===== config.mk =====
export PLATFORM = ihp-sg13g2
export DESIGN_NAME = cg_iteration_sequencer
export DESIGN_NICKNAME = d
export VERILOG_FILES = /design/src/rtl/cg_pkg.sv /design/src/rtl/cg_iteration_sequencer_stage_watchdog.sv /design/src/rtl/cg_iteration_sequencer.sv
export SDC_FILE = /design/constraint.sdc
export NUM_CORES = 1
export LEC_CHECK = 0
export BUFFER_PORTS_ARGS = -buffer_cell sg13g2_buf_2
export CAP_MARGIN = 20
export CORE_ASPECT_RATIO = 0.8
export CORE_MARGIN = 24
export CORE_UTILIZATION = 59
export CTS_BUF_LIST = sg13g2_buf_8
export CTS_CLUSTER_SIZE = 8
export DETAILED_ROUTE_END_ITERATION = 8
export PLACE_DENSITY = 0.95
export SLEW_MARGIN = 20
export SYNTH_ARGS = -nofsm -noshare
export SYNTH_HDL_FRONTEND = slang
export SYNTH_SLANG_ARGS = --single-unit

===== constraint.sdc =====
create_clock -name clk -period 3.6 [get_ports clk]
set_clock_uncertainty 0.05 [all_clocks]
set_input_delay 0.36 -clock clk [delete_from_list [all_inputs] [get_ports clk]]
set_output_delay 0.36 -clock clk [all_outputs]
set_load 0.02 [all_outputs]

===== src/rtl/cg_pkg.sv =====
`default_nettype none
// ============================================================================
//  Package     : cg_pkg
//  Description : Shared types and constants for the conjugate-gradient
//                iteration sequencer: FSM state encoding, scalar width,
//                default convergence tolerance and a wait-state helper.
//  Revision    : 1.0 - initial release
// ============================================================================
package cg_pkg;

    localparam int          c_ELEMENT_WIDTH = 32;
    // IEEE-754 single-precision bit pattern of the default tolerance
    localparam logic [31:0] c_TOLERANCE     = 32'h283424DC;

    typedef enum logic [3:0] {
        S_IDLE   = 4'd0,
        S_RSOLD  = 4'd1,
        S_AP     = 4'd2,
        S_UPD_XR = 4'd3,
        S_RSNEW  = 4'd4,
        S_DIV2   = 4'd5,
        S_UPD_P  = 4'd6,
        S_DONE   = 4'd7,
        S_ERROR  = 4'd8
    } cg_state_t;

    // States that wait on a datapath finish flag (watchdog-guarded, busy)
    function automatic logic is_wait_state(input cg_state_t s);
        return (s == S_RSOLD) || (s == S_AP) || (s == S_UPD_XR) ||
               (s == S_RSNEW) || (s == S_DIV2) || (s == S_UPD_P);
    endfunction

endpackage
`default_nettype wire


===== src/rtl/cg_iteration_sequencer_stage_watchdog.sv =====
`default_nettype none
// ============================================================================
//  Module      : stage_watchdog
//  Description : Per-state cycle counter. Cleared on every state entry,
//                counts while enabled, and flags a hit on the TIMEOUT-th
//                consecutive enabled cycle.
//  Ports       : clk    - system clock
//                reset  - asynchronous, active-low reset
//                clear  - synchronous counter clear (state change)
//                enable - count this cycle (wait state active)
//                hit    - counter has reached TIMEOUT enabled cycles
//  Revision    : 1.0 - initial release
// ============================================================================
module stage_watchdog #(
    parameter int TIMEOUT = 4096
) (
    input  logic clk,
    input  logic reset,
    input  logic clear,
    input  logic enable,
    output logic hit
);

    localparam int c_CW = (TIMEOUT > 2) ? $clog2(TIMEOUT) : 1;

    logic [c_CW-1:0] r_count;

    // The count holds the number of completed cycles in the current state,
    // so the hit fires during the TIMEOUT-th cycle and the FSM leaves at the
    // edge closing that cycle.
    assign hit = enable && (r_count == c_CW'(TIMEOUT - 1));

    always_ff @(posedge clk or negedge reset) begin
        if (!reset) begin
            r_count <= '0;
        end else if (clear) begin
            r_count <= '0;
        end else if (enable && !hit) begin
            r_count <= r_count + 1'b1;
        end
    end

endmodule
`default_nettype wire


===== src/rtl/cg_iteration_sequencer.sv =====
`default_nettype none
// ============================================================================
//  Module      : cg_iteration_sequencer
//  Description : Conjugate-gradient control sequencer. Steps the ALU stages
//                in CG order (rs_old, Ap, x/r update, rs_new, div2, p update),
//                holds the rs_old/rs_new scalars, applies the convergence
//                tolerance and iteration limit, and guards every wait with
//                a watchdog.
//  Ports       : clk, reset (async, active-low)
//                start (level), abort (sync)
//                *_finish          - stage done flags
//                vxv1/vxv3_result  - r.r dot-product results
//                *_run             - level run enables (datapath reset = !run)
//                div2_start        - single-cycle pulse on DIV2 entry
//                rs_old, rs_new    - latched scalars (div2 operands)
//                iter_count        - completed iterations
//                busy, done, converged, error - status
//  Revision    : 1.0 - initial release
// ============================================================================
module cg_iteration_sequencer
    import cg_pkg::*;
#(
    parameter int                       ELEMENT_WIDTH = c_ELEMENT_WIDTH,
    parameter logic [ELEMENT_WIDTH-1:0] TOLERANCE     = c_TOLERANCE,
    parameter int                       MAX_ITER      = 16,
    parameter int                       ITER_WIDTH    = 16,
    parameter int                       TIMEOUT       = 4096
) (
    input  logic                     clk,
    input  logic                     reset,
    input  logic                     start,
    input  logic                     abort,
    input  logic                     vxv1_finish,
    input  logic                     vxv3_finish,
    input  logic                     div1_finish,
    input  logic                     div2_finish,
    input  logic                     mul_add1_finish,
    input  logic                     mul_add2_finish,
    input  logic                     mul_add3_finish,
    input  logic [ELEMENT_WIDTH-1:0] vxv1_result,
    input  logic [ELEMENT_WIDTH-1:0] vxv3_result,
    output logic                     vxv1_run,
    output logic                     mxv_run,
    output logic                     upd_xr_run,
    output logic                     vxv3_run,
    output logic                     upd_p_run,
    output logic                     div2_start,
    output logic [ELEMENT_WIDTH-1:0] rs_old,
    output logic [ELEMENT_WIDTH-1:0] rs_new,
    output logic [ITER_WIDTH-1:0]    iter_count,
    output logic                     busy,
    output logic                     done,
    output logic                     converged,
    output logic                     error
);

    cg_state_t r_state;
    cg_state_t w_state_nxt;

    logic r_ma1_seen, r_ma2_seen;
    logic w_ma1_any,  w_ma2_any;
    logic w_wd_hit, w_wd_clear, w_wd_enable;

    logic w_ld_rs_old_vxv, w_ld_rs_old_new, w_ld_rs_new;
    logic w_iter_clr, w_iter_step, w_status_clr, w_set_conv, w_flags_clr;

    logic [ITER_WIDTH-1:0] w_iter_inc;

    logic                     r_vxv1_run, r_mxv_run, r_upd_xr_run, r_vxv3_run, r_upd_p_run;
    logic                     r_div2_start, r_busy, r_done, r_converged, r_error;
    logic [ELEMENT_WIDTH-1:0] r_rs_old, r_rs_new;
    logic [ITER_WIDTH-1:0]    r_iter;

    assign w_iter_inc = r_iter + 1'b1;

    // Sticky flag OR the live flag, so simultaneous or out-of-order
    // arrivals both release UPD_XR on the edge of the later one.
    assign w_ma1_any = r_ma1_seen | mul_add1_finish;
    assign w_ma2_any = r_ma2_seen | mul_add2_finish;

    assign w_wd_clear  = (w_state_nxt != r_state);
    assign w_wd_enable = is_wait_state(r_state);

    stage_watchdog #(
        .TIMEOUT (TIMEOUT)
    ) u_watchdog (
        .clk    (clk),
        .reset  (reset),
        .clear  (w_wd_clear),
        .enable (w_wd_enable),
        .hit    (w_wd_hit)
    );

    always_ff @(posedge clk or negedge reset) begin
        if (!reset) begin
            r_state <= S_IDLE;
        end else begin
            r_state <= w_state_nxt;
        end
    end

    // Next state plus datapath load strobes. A finish flag wins over a
    // watchdog hit in the same cycle; abort wins over everything.
    always_comb begin
        w_state_nxt     = r_state;
        w_ld_rs_old_vxv = 1'b0;
        w_ld_rs_old_new = 1'b0;
        w_ld_rs_new     = 1'b0;
        w_iter_clr      = 1'b0;
        w_iter_step     = 1'b0;
        w_status_clr    = 1'b0;
        w_set_conv      = 1'b0;
        w_flags_clr     = 1'b0;
        if (abort) begin
            w_state_nxt = S_IDLE;
            w_flags_clr = 1'b1;
        end else begin
            case (r_state)
                S_IDLE: begin
                    if (start) begin
                        w_state_nxt  = S_RSOLD;
                        w_iter_clr   = 1'b1;
                        w_status_clr = 1'b1;
                    end
                end
                S_RSOLD: begin
                    if (vxv1_finish) begin
                        w_ld_rs_old_vxv = 1'b1;
                        w_state_nxt     = S_AP;
                    end else if (w_wd_hit) begin
                        w_state_nxt = S_ERROR;
                    end
                end
                S_AP: begin
                    if (div1_finish)   w_state_nxt = S_UPD_XR;
                    else if (w_wd_hit) w_state_nxt = S_ERROR;
                end
                S_UPD_XR: begin
                    if (w_ma1_any && w_ma2_any) begin
                        w_state_nxt = S_RSNEW;
                        w_flags_clr = 1'b1;
                    end else if (w_wd_hit) begin
                        w_state_nxt = S_ERROR;
                        w_flags_clr = 1'b1;
                    end
                end
                S_RSNEW: begin
                    if (vxv3_finish) begin
                        w_ld_rs_new = 1'b1;
                        if (vxv3_result <= TOLERANCE) begin
                            w_state_nxt = S_DONE;
                            w_set_conv  = 1'b1;
                        end else if (w_iter_inc == ITER_WIDTH'(MAX_ITER)) begin
                            w_state_nxt = S_DONE;
                            w_iter_step = 1'b1;
                        end else begin
                            w_state_nxt = S_DIV2;
                        end
                    end else if (w_wd_hit) begin
                        w_state_nxt = S_ERROR;
                    end
                end
                S_DIV2: begin
                    if (div2_finish)   w_state_nxt = S_UPD_P;
                    else if (w_wd_hit) w_state_nxt = S_ERROR;
                end
                S_UPD_P: begin
                    if (mul_add3_finish) begin
                        w_ld_rs_old_new = 1'b1;
                        w_iter_step     = 1'b1;
                        w_state_nxt     = S_AP;
                    end else if (w_wd_hit) begin
                        w_state_nxt = S_ERROR;
                    end
                end
                S_DONE: begin
                    if (!start) w_state_nxt = S_IDLE;
                end
                S_ERROR: begin
                    if (!start) w_state_nxt = S_IDLE;
                end
                default: w_state_nxt = S_IDLE;
            endcase
        end
    end

    // Outputs are decoded from the next state so each run is high in the
    // first cycle of its state, with no idle gap between stages.
    always_ff @(posedge clk or negedge reset) begin
        if (!reset) begin
            r_vxv1_run   <= 1'b0;
            r_mxv_run    <= 1'b0;
            r_upd_xr_run <= 1'b0;
            r_vxv3_run   <= 1'b0;
            r_upd_p_run  <= 1'b0;
            r_div2_start <= 1'b0;
            r_busy       <= 1'b0;
            r_done       <= 1'b0;
            r_converged  <= 1'b0;
            r_error      <= 1'b0;
            r_rs_old     <= '0;
            r_rs_new     <= '0;
            r_iter       <= '0;
            r_ma1_seen   <= 1'b0;
            r_ma2_seen   <= 1'b0;
        end else begin
            r_vxv1_run   <= (w_state_nxt == S_RSOLD);
            r_mxv_run    <= (w_state_nxt == S_AP);
            r_upd_xr_run <= (w_state_nxt == S_UPD_XR);
            r_vxv3_run   <= (w_state_nxt == S_RSNEW);
            r_upd_p_run  <= (w_state_nxt == S_UPD_P);
            r_div2_start <= (w_state_nxt == S_DIV2) && (r_state != S_DIV2);
            r_busy       <= is_wait_state(w_state_nxt);

            // Status bits are sticky through IDLE until the next start
            if (w_status_clr) begin
                r_done      <= 1'b0;
                r_converged <= 1'b0;
                r_error     <= 1'b0;
            end else begin
                if (w_state_nxt == S_DONE)  r_done      <= 1'b1;
                if (w_set_conv)             r_converged <= 1'b1;
                if (w_state_nxt == S_ERROR) r_error     <= 1'b1;
            end

            if (w_ld_rs_old_vxv)      r_rs_old <= vxv1_result;
            else if (w_ld_rs_old_new) r_rs_old <= r_rs_new;
            if (w_ld_rs_new)          r_rs_new <= vxv3_result;

            if (w_iter_clr)       r_iter <= '0;
            else if (w_iter_step) r_iter <= w_iter_inc;

            if (w_flags_clr) begin
                r_ma1_seen <= 1'b0;
                r_ma2_seen <= 1'b0;
            end else if (r_state == S_UPD_XR) begin
                if (mul_add1_finish) r_ma1_seen <= 1'b1;
                if (mul_add2_finish) r_ma2_seen <= 1'b1;
            end
        end
    end

    assign vxv1_run   = r_vxv1_run;
    assign mxv_run    = r_mxv_run;
    assign upd_xr_run = r_upd_xr_run;
    assign vxv3_run   = r_vxv3_run;
    assign upd_p_run  = r_upd_p_run;
    assign div2_start = r_div2_start;
    assign rs_old     = r_rs_old;
    assign rs_new     = r_rs_new;
    assign iter_count = r_iter;
    assign busy       = r_busy;
    assign done       = r_done;
    assign converged  = r_converged;
    assign error      = r_error;

endmodule
`default_nettype wire


# ---- Word level (Yosys, flattened, before mapping)
# Cells that the tools add are included.
dict set report totals {
  register_bits 108
  wordCells 126
}
dict set report classes {
  n_addsub 2
  n_lt_le_gt_ge 1
  n_eq_ne 20
  mux 56
  bitwise_logic 2
  n_reduce_logical 28
}
# op count
set ops {}
lappend ops {{32-bit two-way mux} 2}
lappend ops {{4-bit two-way mux} 10}
lappend ops {{1-bit two-way mux} 36}
lappend ops {{4-bit by 3-bit == test with 1-bit output (second input constant)} 8}
lappend ops {{32-bit by 30-bit less-or-equal comparator with 1-bit output (second input constant)} 1}
lappend ops {{16-bit two-way mux} 2}
lappend ops {{4-bit case mux with 8 select lines} 1}
lappend ops {{12-bit two-way mux} 2}
lappend ops {{2-bit nonzero test} 9}
lappend ops {{16-bit by 1-bit adder with 16-bit output (second input constant)} 1}
lappend ops {{16-bit by 5-bit == test with 1-bit output (second input constant)} 1}
lappend ops {{4-bit by 2-bit == test with 1-bit output (second input constant)} 4}
lappend ops {{12-bit by 1-bit adder with 12-bit output (second input constant)} 1}
lappend ops {{12-bit == test (second input constant)} 1}
lappend ops {{1-bit logical OR} 10}
lappend ops {{4-bit by 1-bit == test with 1-bit output (second input constant)} 2}
lappend ops {{4-bit == test (second input constant)} 2}
lappend ops {{1-bit logical AND} 4}
lappend ops {{4-bit zero test} 1}
lappend ops {{2-bit two-way mux} 2}
lappend ops {{4-bit by 3-bit != test with 1-bit output (second input constant)} 1}
lappend ops {{4-bit != test} 1}
lappend ops {{2-bit AND reduction} 2}
lappend ops {{1-bit bitwise OR} 2}
lappend ops {{other kinds (3)} 3}

# ---- Depth between registers and ports, before layout
# Gate-level depths: netlist of the first run.
dict set report logic_depth {
  ltp_word 17
  ltp_mapped 11
}

# ---- Modules after synthesis
# A second synthesis of the first run with hierarchy kept.
dict set report unflattened {
  hier_cells 597
  hier_area_um2 10086.1
}
# mod instances cells_each area_each_um2 seq_area_each_um2
set by_module_without_submodules {}
lappend by_module_without_submodules {cg_iteration_sequencer 1 527 8923.1 4702.9}
lappend by_module_without_submodules {stage_watchdog 1 70 1163.0 587.9}

# ---- Least setup slack after synthesis of the first run
# No wires, ideal clock.
dict set report synth_timing {
  path_type {register to register}
  start {reg r_iter[2] (netlist: iter_count[2])}
  end {reg r_iter[8] (netlist: iter_count[8])}
  setup_time_ns 0.128
  arrival_time_ns 1.621
  required_time_ns 3.422
  setup_slack_ns 1.801
  stages_incl_launch_ff 11
  synth_period_minus_slack_ns 1.799
  path_cell_list {dfrbpq_1 nand4_1 nor3_1 mux2_1 nor4_1 a22oi_1 buf_2 nand2b_1 buf_2 buf_8 o21ai_1}
}
dict set report synth_between {
  elab_chain_cells 8
  elab_cells_between_ends 10
  classes_between {add/sub: 1; eq/ne: 1; mux: 7; reduce/logical: 1}
}
# item line_no
set synth_rtl {}
lappend synth_rtl {{start: declaration} cg_iteration_sequencer.sv:72} ;# logic [ITER_WIDTH-1:0] r_iter;
lappend synth_rtl {{start signal: assignment} cg_iteration_sequencer.sv:231} ;# else if (w_iter_step) r_iter <= w_iter_inc;
lappend synth_rtl {{16-bit by 1-bit adder with 16-bit output (*)} cg_iteration_sequencer.sv:74} ;# assign w_iter_inc = r_iter + 1'b1;
lappend synth_rtl {{16-bit by 5-bit == test with 1-bit output} cg_iteration_sequencer.sv:153} ;# end else if (w_iter_inc == ITER_WIDTH'(MAX_ITER)) begin
lappend synth_rtl {{1-bit two-way mux} cg_iteration_sequencer.sv:153}
lappend synth_rtl {{1-bit two-way mux} cg_iteration_sequencer.sv:150} ;# if (vxv3_result <= TOLERANCE) begin
lappend synth_rtl {{1-bit two-way mux} cg_iteration_sequencer.sv:148} ;# if (vxv3_finish) begin
lappend synth_rtl {{1-bit case mux with 2 select lines} cg_iteration_sequencer.sv:118} ;# case (r_state)
lappend synth_rtl {{1-bit two-way mux} cg_iteration_sequencer.sv:114} ;# if (abort) begin
lappend synth_rtl {{2-bit nonzero test (no source line)} -}
# Every way passes the cells marked *; elsewhere a longest branch is shown, timed or not. The select of a mux whose other input is x is not followed.
# A chain may end at the register's enable or synchronous reset.

# ---- Worst setup path after layout of the first run
dict set report layout_timing {
  start {reg r_iter[0] (netlist: iter_count[0])}
  end {reg r_iter[12] (netlist: iter_count[12])}
}
# The elaborated chain is that of the path after synthesis.

==> impl_metrics.json, run 1 <==
{
  "yosysMostFrequentCell": "dfrbpq_1",
  "crit_type": "reg -> reg",
  "grt_max_degree": 17,
  "dieArea_mm2": 0.0324,
  "synth_area_mm2": 0.0103,
  "stdcell_area_mm2": 0.0122,
  "insertion_delay_ns": 0.23,
  "grt-ovfl-total": 0,
  "cp-end-kind": "register",
  "synthTopCellsByArea": "dfrbpq_1, a21oi_1, mux2_1",
  "drive_above_1_share_pct": 24.2,
  "nFillCells": 725,
  "cts_tree": "built",
  "drv_slew": 0,
  "relSlewSlack_pct": 84.1,
  "path_max_fanout": 8,
  "antenna_found_initial": 0,
  "setup_viol": 0,
  "globalRouteTotalUtil_pct": 10.2,
  "htreeDepth": 4,
  "ant_nets": 0,
  "clkSinkCount": 108,
  "initial_core_util_pct": 61.4,
  "cts-resized-gates": 0,
  "violations": "max-fanout violations",
  "fmax_mhz": 449,
  "yosysSeqAreaShare_pct": 51.6,
  "power_density_mw_per_mm2": 297,
  "syn_inst": 604,
  "numCtsBuffers": 17,
  "drv_cap": 0,
  "rsz0062_at_grt": "no",
  "drc": 0,
  "post-synth-top-area-fraction_pct": 51.6,
  "yosys_warnings": 1,
  "clkTransAtPathRegs_ns": 0.03,
  "synth_ff_type": "dfrbpq_1",
  "fin_crit_ns": 2.22,
  "wl_per_cell_um": 31.2,
  "postSynthAreaPerCell_um2": 17.0,
  "ys_seq_elements": 108,
  "hold_viol": 0,
  "critPathLaunchType": "register",
  "postCtsSetupRepairBufs": 0,
  "syn_to_final_growth_pct": 18.8,
  "wirelength_um": 25200,
  "grt_pass1_wl_um": 38400,
  "worst_hold_path_type": "reg -> reg",
  "die_width_um": 195,
  "synth.distinct_cells": 39,
  "fp-row-count": 30,
  "dp_hpwl_um": 20800,
  "drt-initial-drc-count": 496,
  "ios": 165,
  "p_int_mw": 2.70,
  "drv_fanout": 1,
  "switching_share_pct": 25.4,
  "tightest_slew_ns": 0.399,
  "detail_route.vias_per_cell": 6.60,
  "nets": 880,
  "coreArea_mm2": 0.0167,
  "p_clk_share_pct": 17.3,
  "syn_nets": 679,
  "place.port_buffers": 164,
  "die_h_um": 166,
  "place_congestion": 0.633,
  "yosysTopAreaCell": "dfrbpq_1",
  "place_area_mm2": 0.0118,
  "netlist_top_cells_count": "dfrbpq_1, a21oi_1, nor2_1",
  "finalCritPeriodShare_pct": 61.8,
  "antenna_cells": 0,
  "clk_path_buf_depth": 2,
  "grt_pass1_vias": 5337,
  "n_tap_cell": 0,
  "cts_hold_buf": 0,
  "critPathRequiredTime_ns": 3.64,
  "ir_worst_vdd_v": 0.00586,
  "pwr-share-comb_pct": 23.6,
  "register_area_mm2": 0.00529,
  "fin_setup_tns_ns": 0,
  "cts-root-buf": "buf_8",
  "status": "finished, violations left",
  "seqPwrFrac_pct": 59.1,
  "multi_input_area_mm2": 0.00448,
  "p_sw_mw": 0.917,
  "dr.pass1.iters": 4,
  "via_count": 5327,
  "leakage_nw": 364,
  "cp_data_arrival_time_ns": 2.27
}
## sequential cells by signal, indices dropped and copies added (netlist names)
name and count:
done 1, upd_p_run 1, rs_new 32, r_ma2_seen 1, iter_count 16, r_ma1_seen 1, mxv_run 1, u_watchdog.r_count 12
r_state 4, vxv3_run 1, vxv1_run 1, upd_xr_run 1, rs_old 32, busy 1, error 1, converged 1
div2_start 1
## cell families (layout without fill, tap and decap cells)
group | Yosys count | count (layout) | synth area share [%]
simple gates | 258 | 258 | 23.3
mux | 33 | 33 | 5.86
flops | 108 | 108 | 51.6
xor+xnor | 11 | 11 | 1.56
compound gates | 140 | 140 | 13.0
buf+inv | 54 | 257 | 4.74
## worst max-delay path, stage by stage, from the launching register on
cell,delay [ns]
dfrbpq_1,0.25
nand4_1,0.27
nor3_1,0.34
mux2_1,0.26
nor4_1,0.16
a22oi_1,0.14
nand2b_1,0.13
buf_1,0.17
buf_1,0.18
o21ai_1,0.13
## power by group through the flow
stage	Combinational [mW]	Sequential, mW	Clock [mW]
after CTS	0.852	2.13	0.632
after detailed placement	0.843	2.15	0
final	0.852	2.14	0.627
after global placement	0.814	2.13	0
after global routing	0.923	2.16	0.674
after floorplan	0.332	2.27	0
## placed cells by master, fill, tap and decap left out, types with 18 or more instances in the layout
cell type / netlist / routed
dfrbpq_1: 108 / 108
nor2_1: 63 / 63
mux2_1: 32 / 32
buf_2: 6 / 164
nor2b_1: 39 / 39
o21ai_1: 43 / 43
nand2_1: 22 / 22
nor3_1: 18 / 18
nand3_1: 20 / 20
a21oi_1: 81 / 81
buf_1: 23 / 58
## layout make-up
type	count	share of cell area (%)
Sequential cell	108	43.4
Multi-Input combinational cell	442	36.8
Clock inverter	4	0.179
Inverter	14	0.641
Timing Repair Buffer	222	15.7
Clock buffer	17	3.29
## metrics by stage
step / hold WS [ns] / power, mW / utilization [%] / cells / setup slack, ns
after floorplan: 0.210 / 2.60 / - / 604 / 1.80
after global placement: 0.218 / 2.94 / 70.4 / 786 / 1.57
after detailed placement: 0.229 / 2.99 / 70.4 / 786 / 1.45
after CTS: 0.239 / 3.62 / 72.9 / 807 / 1.39
after global routing: 0.257 / 3.75 / 72.9 / 807 / 1.17
final: 0.237 / 3.62 / 72.9 / 807 / 1.38
## metal layers
metal   routed length (µm)  vias up  track usage (%)
Metal1                   -     2605                -
Metal2               12300     2479             24.8
Metal3               11700      235             16.8
Metal4                1210        8            0.162
Metal5                  41        -                0
## final timing paths
check                                     startpoint                          to  slack [ns]  depth (start not counted)
min in group asynchronous                      reset        r_state[2]$_DFF_PN0_        0.32                          1
min                           r_ma1_seen$_DFFE_PN0P_      r_ma1_seen$_DFFE_PN0P_        0.24                          2
min reg2reg                   r_ma1_seen$_DFFE_PN0P_      r_ma1_seen$_DFFE_PN0P_        0.24                          2
max in group asynchronous                      reset      rs_old[19]$_DFFE_PN0P_        2.28                          5
max                        iter_count[0]$_DFFE_PN0P_  iter_count[12]$_DFFE_PN0P_        1.38                          9
max reg2reg                iter_count[0]$_DFFE_PN0P_  iter_count[12]$_DFFE_PN0P_        1.38                          9
(Power assumes the default switching activity.)
==> run 2, diff against run 1 <==
--- a/config.mk
+++ b/config.mk
@@ -5,15 +5,16 @@
 export SDC_FILE = /design/constraint.sdc
 export NUM_CORES = 1
 export LEC_CHECK = 0
+export ABC_AREA = 1
 export BUFFER_PORTS_ARGS = -buffer_cell sg13g2_buf_2
 export CAP_MARGIN = 20
 export CORE_ASPECT_RATIO = 0.8
 export CORE_MARGIN = 24
-export CORE_UTILIZATION = 59
+export CORE_UTILIZATION = 50
 export CTS_BUF_LIST = sg13g2_buf_8
 export CTS_CLUSTER_SIZE = 8
 export DETAILED_ROUTE_END_ITERATION = 8
-export PLACE_DENSITY = 0.95
+export PLACE_DENSITY = 0.87
 export SLEW_MARGIN = 20
 export SYNTH_ARGS = -nofsm -noshare
 export SYNTH_HDL_FRONTEND = slang
==> constraint.sdc (replaced) <==
create_clock -name clk -period 1.9 [get_ports clk]
set_clock_uncertainty 0.05 [all_clocks]
set_input_delay 0.19 -clock clk [delete_from_list [all_inputs] [get_ports clk]]
set_output_delay 0.19 -clock clk [all_outputs]
set_load 0.02 [all_outputs]
==> impl_metrics.json, run 2 <==
{
  "drv_fanout": 1,
  "drive_above_1_share_pct": 27.4,
  "clk_path_buf_depth": 2,
  "nFillCells": 1013,
  "initial_core_util_pct": 51.8,
  "reg2reg_slack_ns": -0.13,
  "ir_worst_vdd_v": 0.00727,
  "grt-ovfl-total": 0,
  "final_cell_mix": "buf_2, buf_1, inv_1",
  "fmax_mhz": 492,
  "syn_inst": 707,
  "die_width_um": 209,
  "p_clk_share_pct": 20.7,
  "timing.rr.end": "iter_count[14]$_DFFE_PN0P_",
  "wirelength_um": 25100,
  "clkTransAtPathRegs_ns": 0.03,
  "ios": 165,
  "synth.distinct_cells": 30,
  "p_int_mw": 4.64,
  "syn_nets": 782,
  "leakage_nw": 497,
  "drt-initial-drc-count": 252,
  "wl_metal3_um": 11000,
  "final_common_cell": "buf_2",
  "die_h_um": 177,
  "wl_metal2_um": 13200,
  "worstHoldStart": "vxv3_result[20]",
  "grt_pass1_vias": 5649,
  "cts-root-buf": "buf_8",
  "multi_input_area_mm2": 0.00442,
  "critPathRequiredTime_ns": 1.96,
  "place_congestion": 0.595,
  "antenna_found_initial": 0,
  "post-synth-top-area-fraction_pct": 50.8,
  "hold_viol": 0,
  "whs_ns": 0.0801,
  "htreeDepth": 4,
  "p_sw_mw": 1.35,
  "yosysTopAreaCell": "dfrbpq_1",
  "route.metal4.wl_um": 865,
  "rr_worst_depth": 19,
  "crit_type": "reg -> reg",
  "synthTopCellsByArea": "dfrbpq_1, nand2_1, nand3_1",
  "path_max_fanout": 3,
  "seqPwrFrac_pct": 59.9,
  "syn_to_final_growth_pct": 29.4,
  "violations": "max-fanout violations, negative setup slack",
  "grt_max_degree": 17,
  "critPathLaunchType": "register",
  "drc": 0,
  "status": "finished, violations left",
  "grt_pass1_wl_um": 37900,
  "synth_area_mm2": 0.0104,
  "clkSinkCount": 108,
  "hold_path_end": "rs_new[20]$_DFFE_PN0P_",
  "nets": 1087,
  "final_util_pct": 67.0,
  "fp-row-count": 33,
  "dieArea_mm2": 0.0371,
  "dp_hpwl_um": 20400,
  "drv_slew": 0,
  "synth_ff_type": "dfrbpq_1",
  "dr.pass1.iters": 4,
  "ys_seq_elements": 108,
  "place.port_buffers": 164,
  "via_count": 5588,
  "finalCritPeriodShare_pct": 107,
  "tightest_slew_ns": 0.496,
  "yosysMostFrequentCell": "nand2_1",
  "yosysSeqAreaShare_pct": 50.8,
  "relSlewSlack_pct": 80.2,
  "netlist_top_cells_count": "nand2_1, dfrbpq_1, inv_1",
  "n_tap_cell": 0,
  "register_area_mm2": 0.00530,
  "drv_cap": 0,
  "postSynthAreaPerCell_um2": 14.7,
  "holdPathStages": 3,
  "antenna_cells": 0,
  "worst_hold_path_type": "in -> reg",
  "pwr-share-comb_pct": 19.4,
  "cts_hold_buf": 0,
  "numCtsBuffers": 17,
  "rsz0062_at_grt": "yes",
  "cp_data_arrival_time_ns": 2.09,
  "cp-end-kind": "register",
  "yosys_warnings": 1,
  "coreArea_mm2": 0.0201,
  "insertion_delay_ns": 0.23,
  "cts_tree": "built",
  "switching_share_pct": 22.5,
  "ant_nets": 0,
  "pre_cts_ws_ns": -0.145,
  "fin_crit_ns": 2.03,
  "setup_viol": 35,
  "reg2reg_from": "iter_count[1]$_DFFE_PN0P_",
  "globalRouteTotalUtil_pct": 8.92,
  "power_density_mw_per_mm2": 444,
  "detail_route.vias_per_cell": 5.45,
  "worst_slack_ns": -0.131,
  "wl_per_cell_um": 24.5
}
-- run 2: cell count changes after synthesis, moves of 14 or more --
| cell | previous run | this run |
|---|---|---|
| nand2_1 | 22 | 113 |
| nand2_2 | 1 | 31 |
| nand2b_1 | 17 | 32 |
| o21ai_1 | 43 | 58 |
| a21oi_1 | 81 | 24 |
| nand3_1 | 20 | 61 |
| inv_1 | 13 | 97 |
| nor2b_2 | 1 | 15 |
| mux2_1 | 32 | 12 |
| nor2b_1 | 39 | 11 |
-- run 2: final cells by class --
cell class / instances / share of cell area [%]
inverter: 97 / 3.96
multi-input combinational: 473 / 32.8
timing repair buffer: 315 / 20.3
clock inverter: 15 / 0.606
clock buffer: 17 / 2.98
sequential: 108 / 39.3
-- run 2: worst max-delay path, cell delays in order (launching register included) --
cell,delay (ns)
dfrbpq_2,0.20
nand2_2,0.07
nor3_2,0.12
nand3_1,0.13
nor3_2,0.12
nand4_1,0.18
nor3_2,0.14
buf_2,0.11
buf_1,0.07
nand2_1,0.05
nand2_2,0.04
nand2_2,0.06
buf_1,0.09
buf_1,0.07
buf_1,0.07
buf_1,0.06
buf_1,0.06
nor2_1,0.06
nand3_1,0.11
nand2_2,0.05
-- run 2: cell families (layout without fill, tap and decap cells) --
logic type | count (synthesis) | after routing | share of synthesized area [%]
multiplexers | 12 | 12 | 2.09
XOR/XNOR | 14 | 14 | 1.95
flip-flops | 108 | 108 | 50.8
buffers and inverters | 126 | 444 | 7.35
AO/OA/AOI/OAI | 85 | 85 | 7.53
AND/OR/NAND/NOR | 362 | 362 | 30.3
-- run 2: how the worst max path moves through the flow --
| stage | end | depth (start not counted) | from | slack (ns) |
|---|---|---|---|---|
| 2_1_floorplan | iter_count[8]$_DFFE_PN0P_ | 14 | iter_count[0]$_DFFE_PN0P_ | 0.007 |
| 5_1_grt | iter_count[0]$_DFFE_PN0P_ | 14 | iter_count[0]$_DFFE_PN0P_ | -0.27 |
| 3_5_place_dp | u_watchdog.r_count[1]$_DFFE_PN0P_ | 16 | vxv3_result[28] | -0.15 |
| 4_1_cts | iter_count[6]$_DFFE_PN0P_ | 18 | iter_count[0]$_DFFE_PN0P_ | -0.06 |
| 6_report | iter_count[14]$_DFFE_PN0P_ | 19 | iter_count[1]$_DFFE_PN0P_ | -0.13 |
| 3_3_place_gp | vxv3_run$_DFF_PN0_ | 15 | vxv3_result[24] | -0.03 |
-- run 2: metal layers --
metal	share of wire (%)	GRT usage, %	vias up
Metal4	3.4	0.216	2
Metal5	0.12	0	-
Metal2	53	22.2	2479
Metal3	44	14.2	144
Metal1	-	-	2963
-- run 2: through the flow --
step / area [µm²] / instances / total power, mW / TNS, ns
after floorplan: 10400 / 707 / 4.17 / 0
after global placement: 12600 / 963 / 4.69 / -0.321
after detailed placement: 12600 / 963 / 4.72 / -3.50
after CTS: 13300 / 1015 / 6.00 / -1.09
after global routing: 13500 / 1025 / 6.23 / -8.26
final: 13500 / 1025 / 5.99 / -2.96
-- run 2: what timing repair did --
item,CTS,global route
setup endpoints to repair,31,69
gates resized for setup,10,20
setup buffers,20,12
pin swaps,8,11
-- run 2: power by group through the flow --
stage	clock, mW	combinational [mW]	sequential (mW)
5_1_grt	1.35	1.27	3.61
2_1_floorplan	0	0.387	3.78
3_3_place_gp	0	1.09	3.60
3_5_place_dp	0	1.11	3.61
4_1_cts	1.26	1.15	3.59
6_report	1.24	1.16	3.59
==> run 3, diff against run 2 <==
==> constraint.sdc (replaced) <==
create_clock -name clk -period 1.9 [get_ports clk]
set_clock_uncertainty 0.05 [all_clocks]
set_input_delay 0.285 -clock clk [delete_from_list [all_inputs] [get_ports clk]]
set_output_delay 0.285 -clock clk [all_outputs]
set_load 0.02 [all_outputs]
==> impl_metrics.json, run 3 (synthesis results as in run 2) <==
{
  "via_count": 5666,
  "violations": "max-fanout violations, negative setup slack",
  "drc": 0,
  "worst_hold_path_type": "in -> reg",
  "pwr-share-comb_pct": 19.6,
  "drv_fanout": 1,
  "cpLargestDelayFamily": "simple AND/OR/NAND/NOR gates",
  "wl_per_cell_um": 24.3,
  "register_area_mm2": 0.00530,
  "cp_slowest_stage_delay_ns": 0.20,
  "power_density_mw_per_mm2": 438,
  "hold_viol": 0,
  "p_sw_mw": 1.36,
  "reg2reg_from": "iter_count[0]$_DFFE_PN0P_",
  "clkTransAtPathRegs_ns": 0.03,
  "pre_cts_ws_ns": -0.219,
  "reg2reg_slack_ns": -0.25,
  "critPathRequiredTime_ns": 1.96,
  "worstHoldStart": "vxv3_result[22]",
  "dieArea_mm2": 0.0371,
  "critPathLaunchType": "register",
  "fin_cells": 1049,
  "hold_path_end": "rs_new[22]$_DFFE_PN0P_",
  "relSlewSlack_pct": 86.5,
  "detail_route.vias_per_cell": 5.40,
  "ios": 165,
  "drv_slew": 0,
  "clkSinkCount": 108,
  "dr.pass1.iters": 4,
  "wirelength_um": 25500,
  "nets": 1111,
  "crit_type": "reg -> reg",
  "p_total_mw": 6.00,
  "path_max_fanout": 5,
  "timing.rr.end": "iter_count[3]$_DFFE_PN0P_",
  "status": "finished, violations left",
  "seqPwrFrac_pct": 59.8,
  "fp-row-count": 33,
  "p_clk_share_pct": 20.6,
  "fmax_mhz": 465,
  "finalCritPeriodShare_pct": 113,
  "final_common_cell": "buf_2",
  "dp_cells": 975,
  "clk_path_buf_depth": 2,
  "crit_chain": "nand2_2, nor3_2, nand3_1, nor3_2, nand3_1, buf_2, nand2_1, nand2_1, nor2_2, nand2_1, nor2_2, nand2_2, nor2b_2, nand3_1, nand2_2, buf_1, buf_8, nand3_1, nand2_1",
  "rr_worst_depth": 19,
  "die_h_um": 177,
  "nFillCells": 1005,
  "p_int_mw": 4.64,
  "drive_above_1_share_pct": 27.1,
  "cts-root-buf": "buf_8",
  "htreeDepth": 4,
  "tightest_slew_ns": 0.338,
  "place_congestion": 0.599,
  "leakage_nw": 486,
  "critPathSlowestCell": "dfrbpq_2",
  "drt-initial-drc-count": 300,
  "fin_crit_ns": 2.15,
  "die_width_um": 209,
  "place.port_buffers": 164,
  "final_cell_mix": "buf_2, buf_1, inv_1",
  "syn_to_final_growth_pct": 31.7,
  "ir_worst_vdd_v": 0.00595,
  "insertion_delay_ns": 0.24,
  "antenna_cells": 0,
  "grt_pass1_wl_um": 38500,
  "grt_max_degree": 17,
  "switching_share_pct": 22.6,
  "cp_data_arrival_time_ns": 2.21,
  "crit_buf_inv": 3,
  "grt_pass1_vias": 5716,
  "multi_input_area_mm2": 0.00443,
  "whs_ns": 0.169,
  "ant_nets": 0,
  "drv_cap": 0,
  "initial_core_util_pct": 51.8,
  "numCtsBuffers": 17,
  "fin_setup_tns_ns": -6.09,
  "setup_viol": 37,
  "n_tap_cell": 0,
  "worst_slack_ns": -0.249,
  "dp_hpwl_um": 20500,
  "coreArea_mm2": 0.0201,
  "cp-end-kind": "register",
  "cts_tree": "built",
  "globalRouteTotalUtil_pct": 9.01,
  "rsz0062_at_grt": "yes",
  "holdPathStages": 3,
  "antenna_found_initial": 0,
  "grt-ovfl-total": 0
}
==> run 3: changes by cell type in the layout (fill, tap and decap cells not counted) <==
cell / delta
buf_1: +21
buf_8: +4
dfrbpq_1: +2
inv_1: -1
dfrbpq_2: -2
inv_2: +1
nand2_1: -1
nand2_2: +1
buf_4: -1
==> run 3: per-stage QoR <==
stage	cell area (µm²)	utilization, %
2_1_floorplan	10400	-
3_3_place_gp	12800	63.4
3_5_place_dp	12800	63.4
4_1_cts	13500	67.0
5_1_grt	13700	68.1
6_report	13700	68.1
==> run 3: what timing repair did <==
action	CTS	global route
hold buffers	0	0
pin swaps	3	17
gates cloned	0	0
setup buffers	29	16
setup endpoints to repair	33	37
gates resized for setup	6	26
==> run 3: worst register-to-register path, stage by stage, from the launching register on <==
cell,delay (ns)
dfrbpq_2,0.20
nand2_2,0.07
nor3_2,0.13
nand3_1,0.14
nor3_2,0.16
nand3_1,0.14
buf_2,0.12
nand2_1,0.07
nand2_1,0.09
nor2_2,0.06
nand2_1,0.08
nor2_2,0.08
nand2_2,0.06
nor2b_2,0.05
nand3_1,0.10
nand2_2,0.08
buf_1,0.11
buf_8,0.09
nand3_1,0.09
nand2_1,0.06
==> run 3: area by class of cell <==
cell class              count  share of cell area [%]
multi-input cells         473                    32.3
inverters                  97                    3.90
clock buffers              17                    2.92
flip-flops and latches    108                    38.6
clock inverters            15                   0.596
repair buffers            339                    21.6
==> run 3: how the worst max path moves through the flow <==
| stage | to | from | cells after the start |
|---|---|---|---|
| 2_1_floorplan | iter_count[8]$_DFFE_PN0P_ | iter_count[0]$_DFFE_PN0P_ | 14 |
| 3_3_place_gp | u_watchdog.r_count[1]$_DFFE_PN0P_ | vxv3_result[24] | 16 |
| 3_5_place_dp | upd_p_run$_DFF_PN0_ | vxv3_result[24] | 16 |
| 4_1_cts | iter_count[2]$_DFFE_PN0P_ | iter_count[0]$_DFFE_PN0P_ | 16 |
| 5_1_grt | iter_count[1]$_DFFE_PN0P_ | iter_count[0]$_DFFE_PN0P_ | 19 |
| 6_report | iter_count[3]$_DFFE_PN0P_ | iter_count[0]$_DFFE_PN0P_ | 19 |
==> run 3: power groups by stage <==
stage | sequential, mW | clock, mW | combinational [mW]
after global routing | 3.61 | 1.34 | 1.29
after global placement | 3.60 | 0 | 1.10
after floorplan | 3.78 | 0 | 0.387
after CTS | 3.58 | 1.26 | 1.14
final | 3.59 | 1.24 | 1.17
after detailed placement | 3.61 | 0 | 1.12
==> run 3: layer usage <==
metal	GRT usage [%]	vias to the layer above	routed length [µm]
Metal1	-	3006	-
Metal2	22.6	2537	13600
Metal3	14.3	123	11100
Metal4	0.108	0	835
Metal5	0	-	0
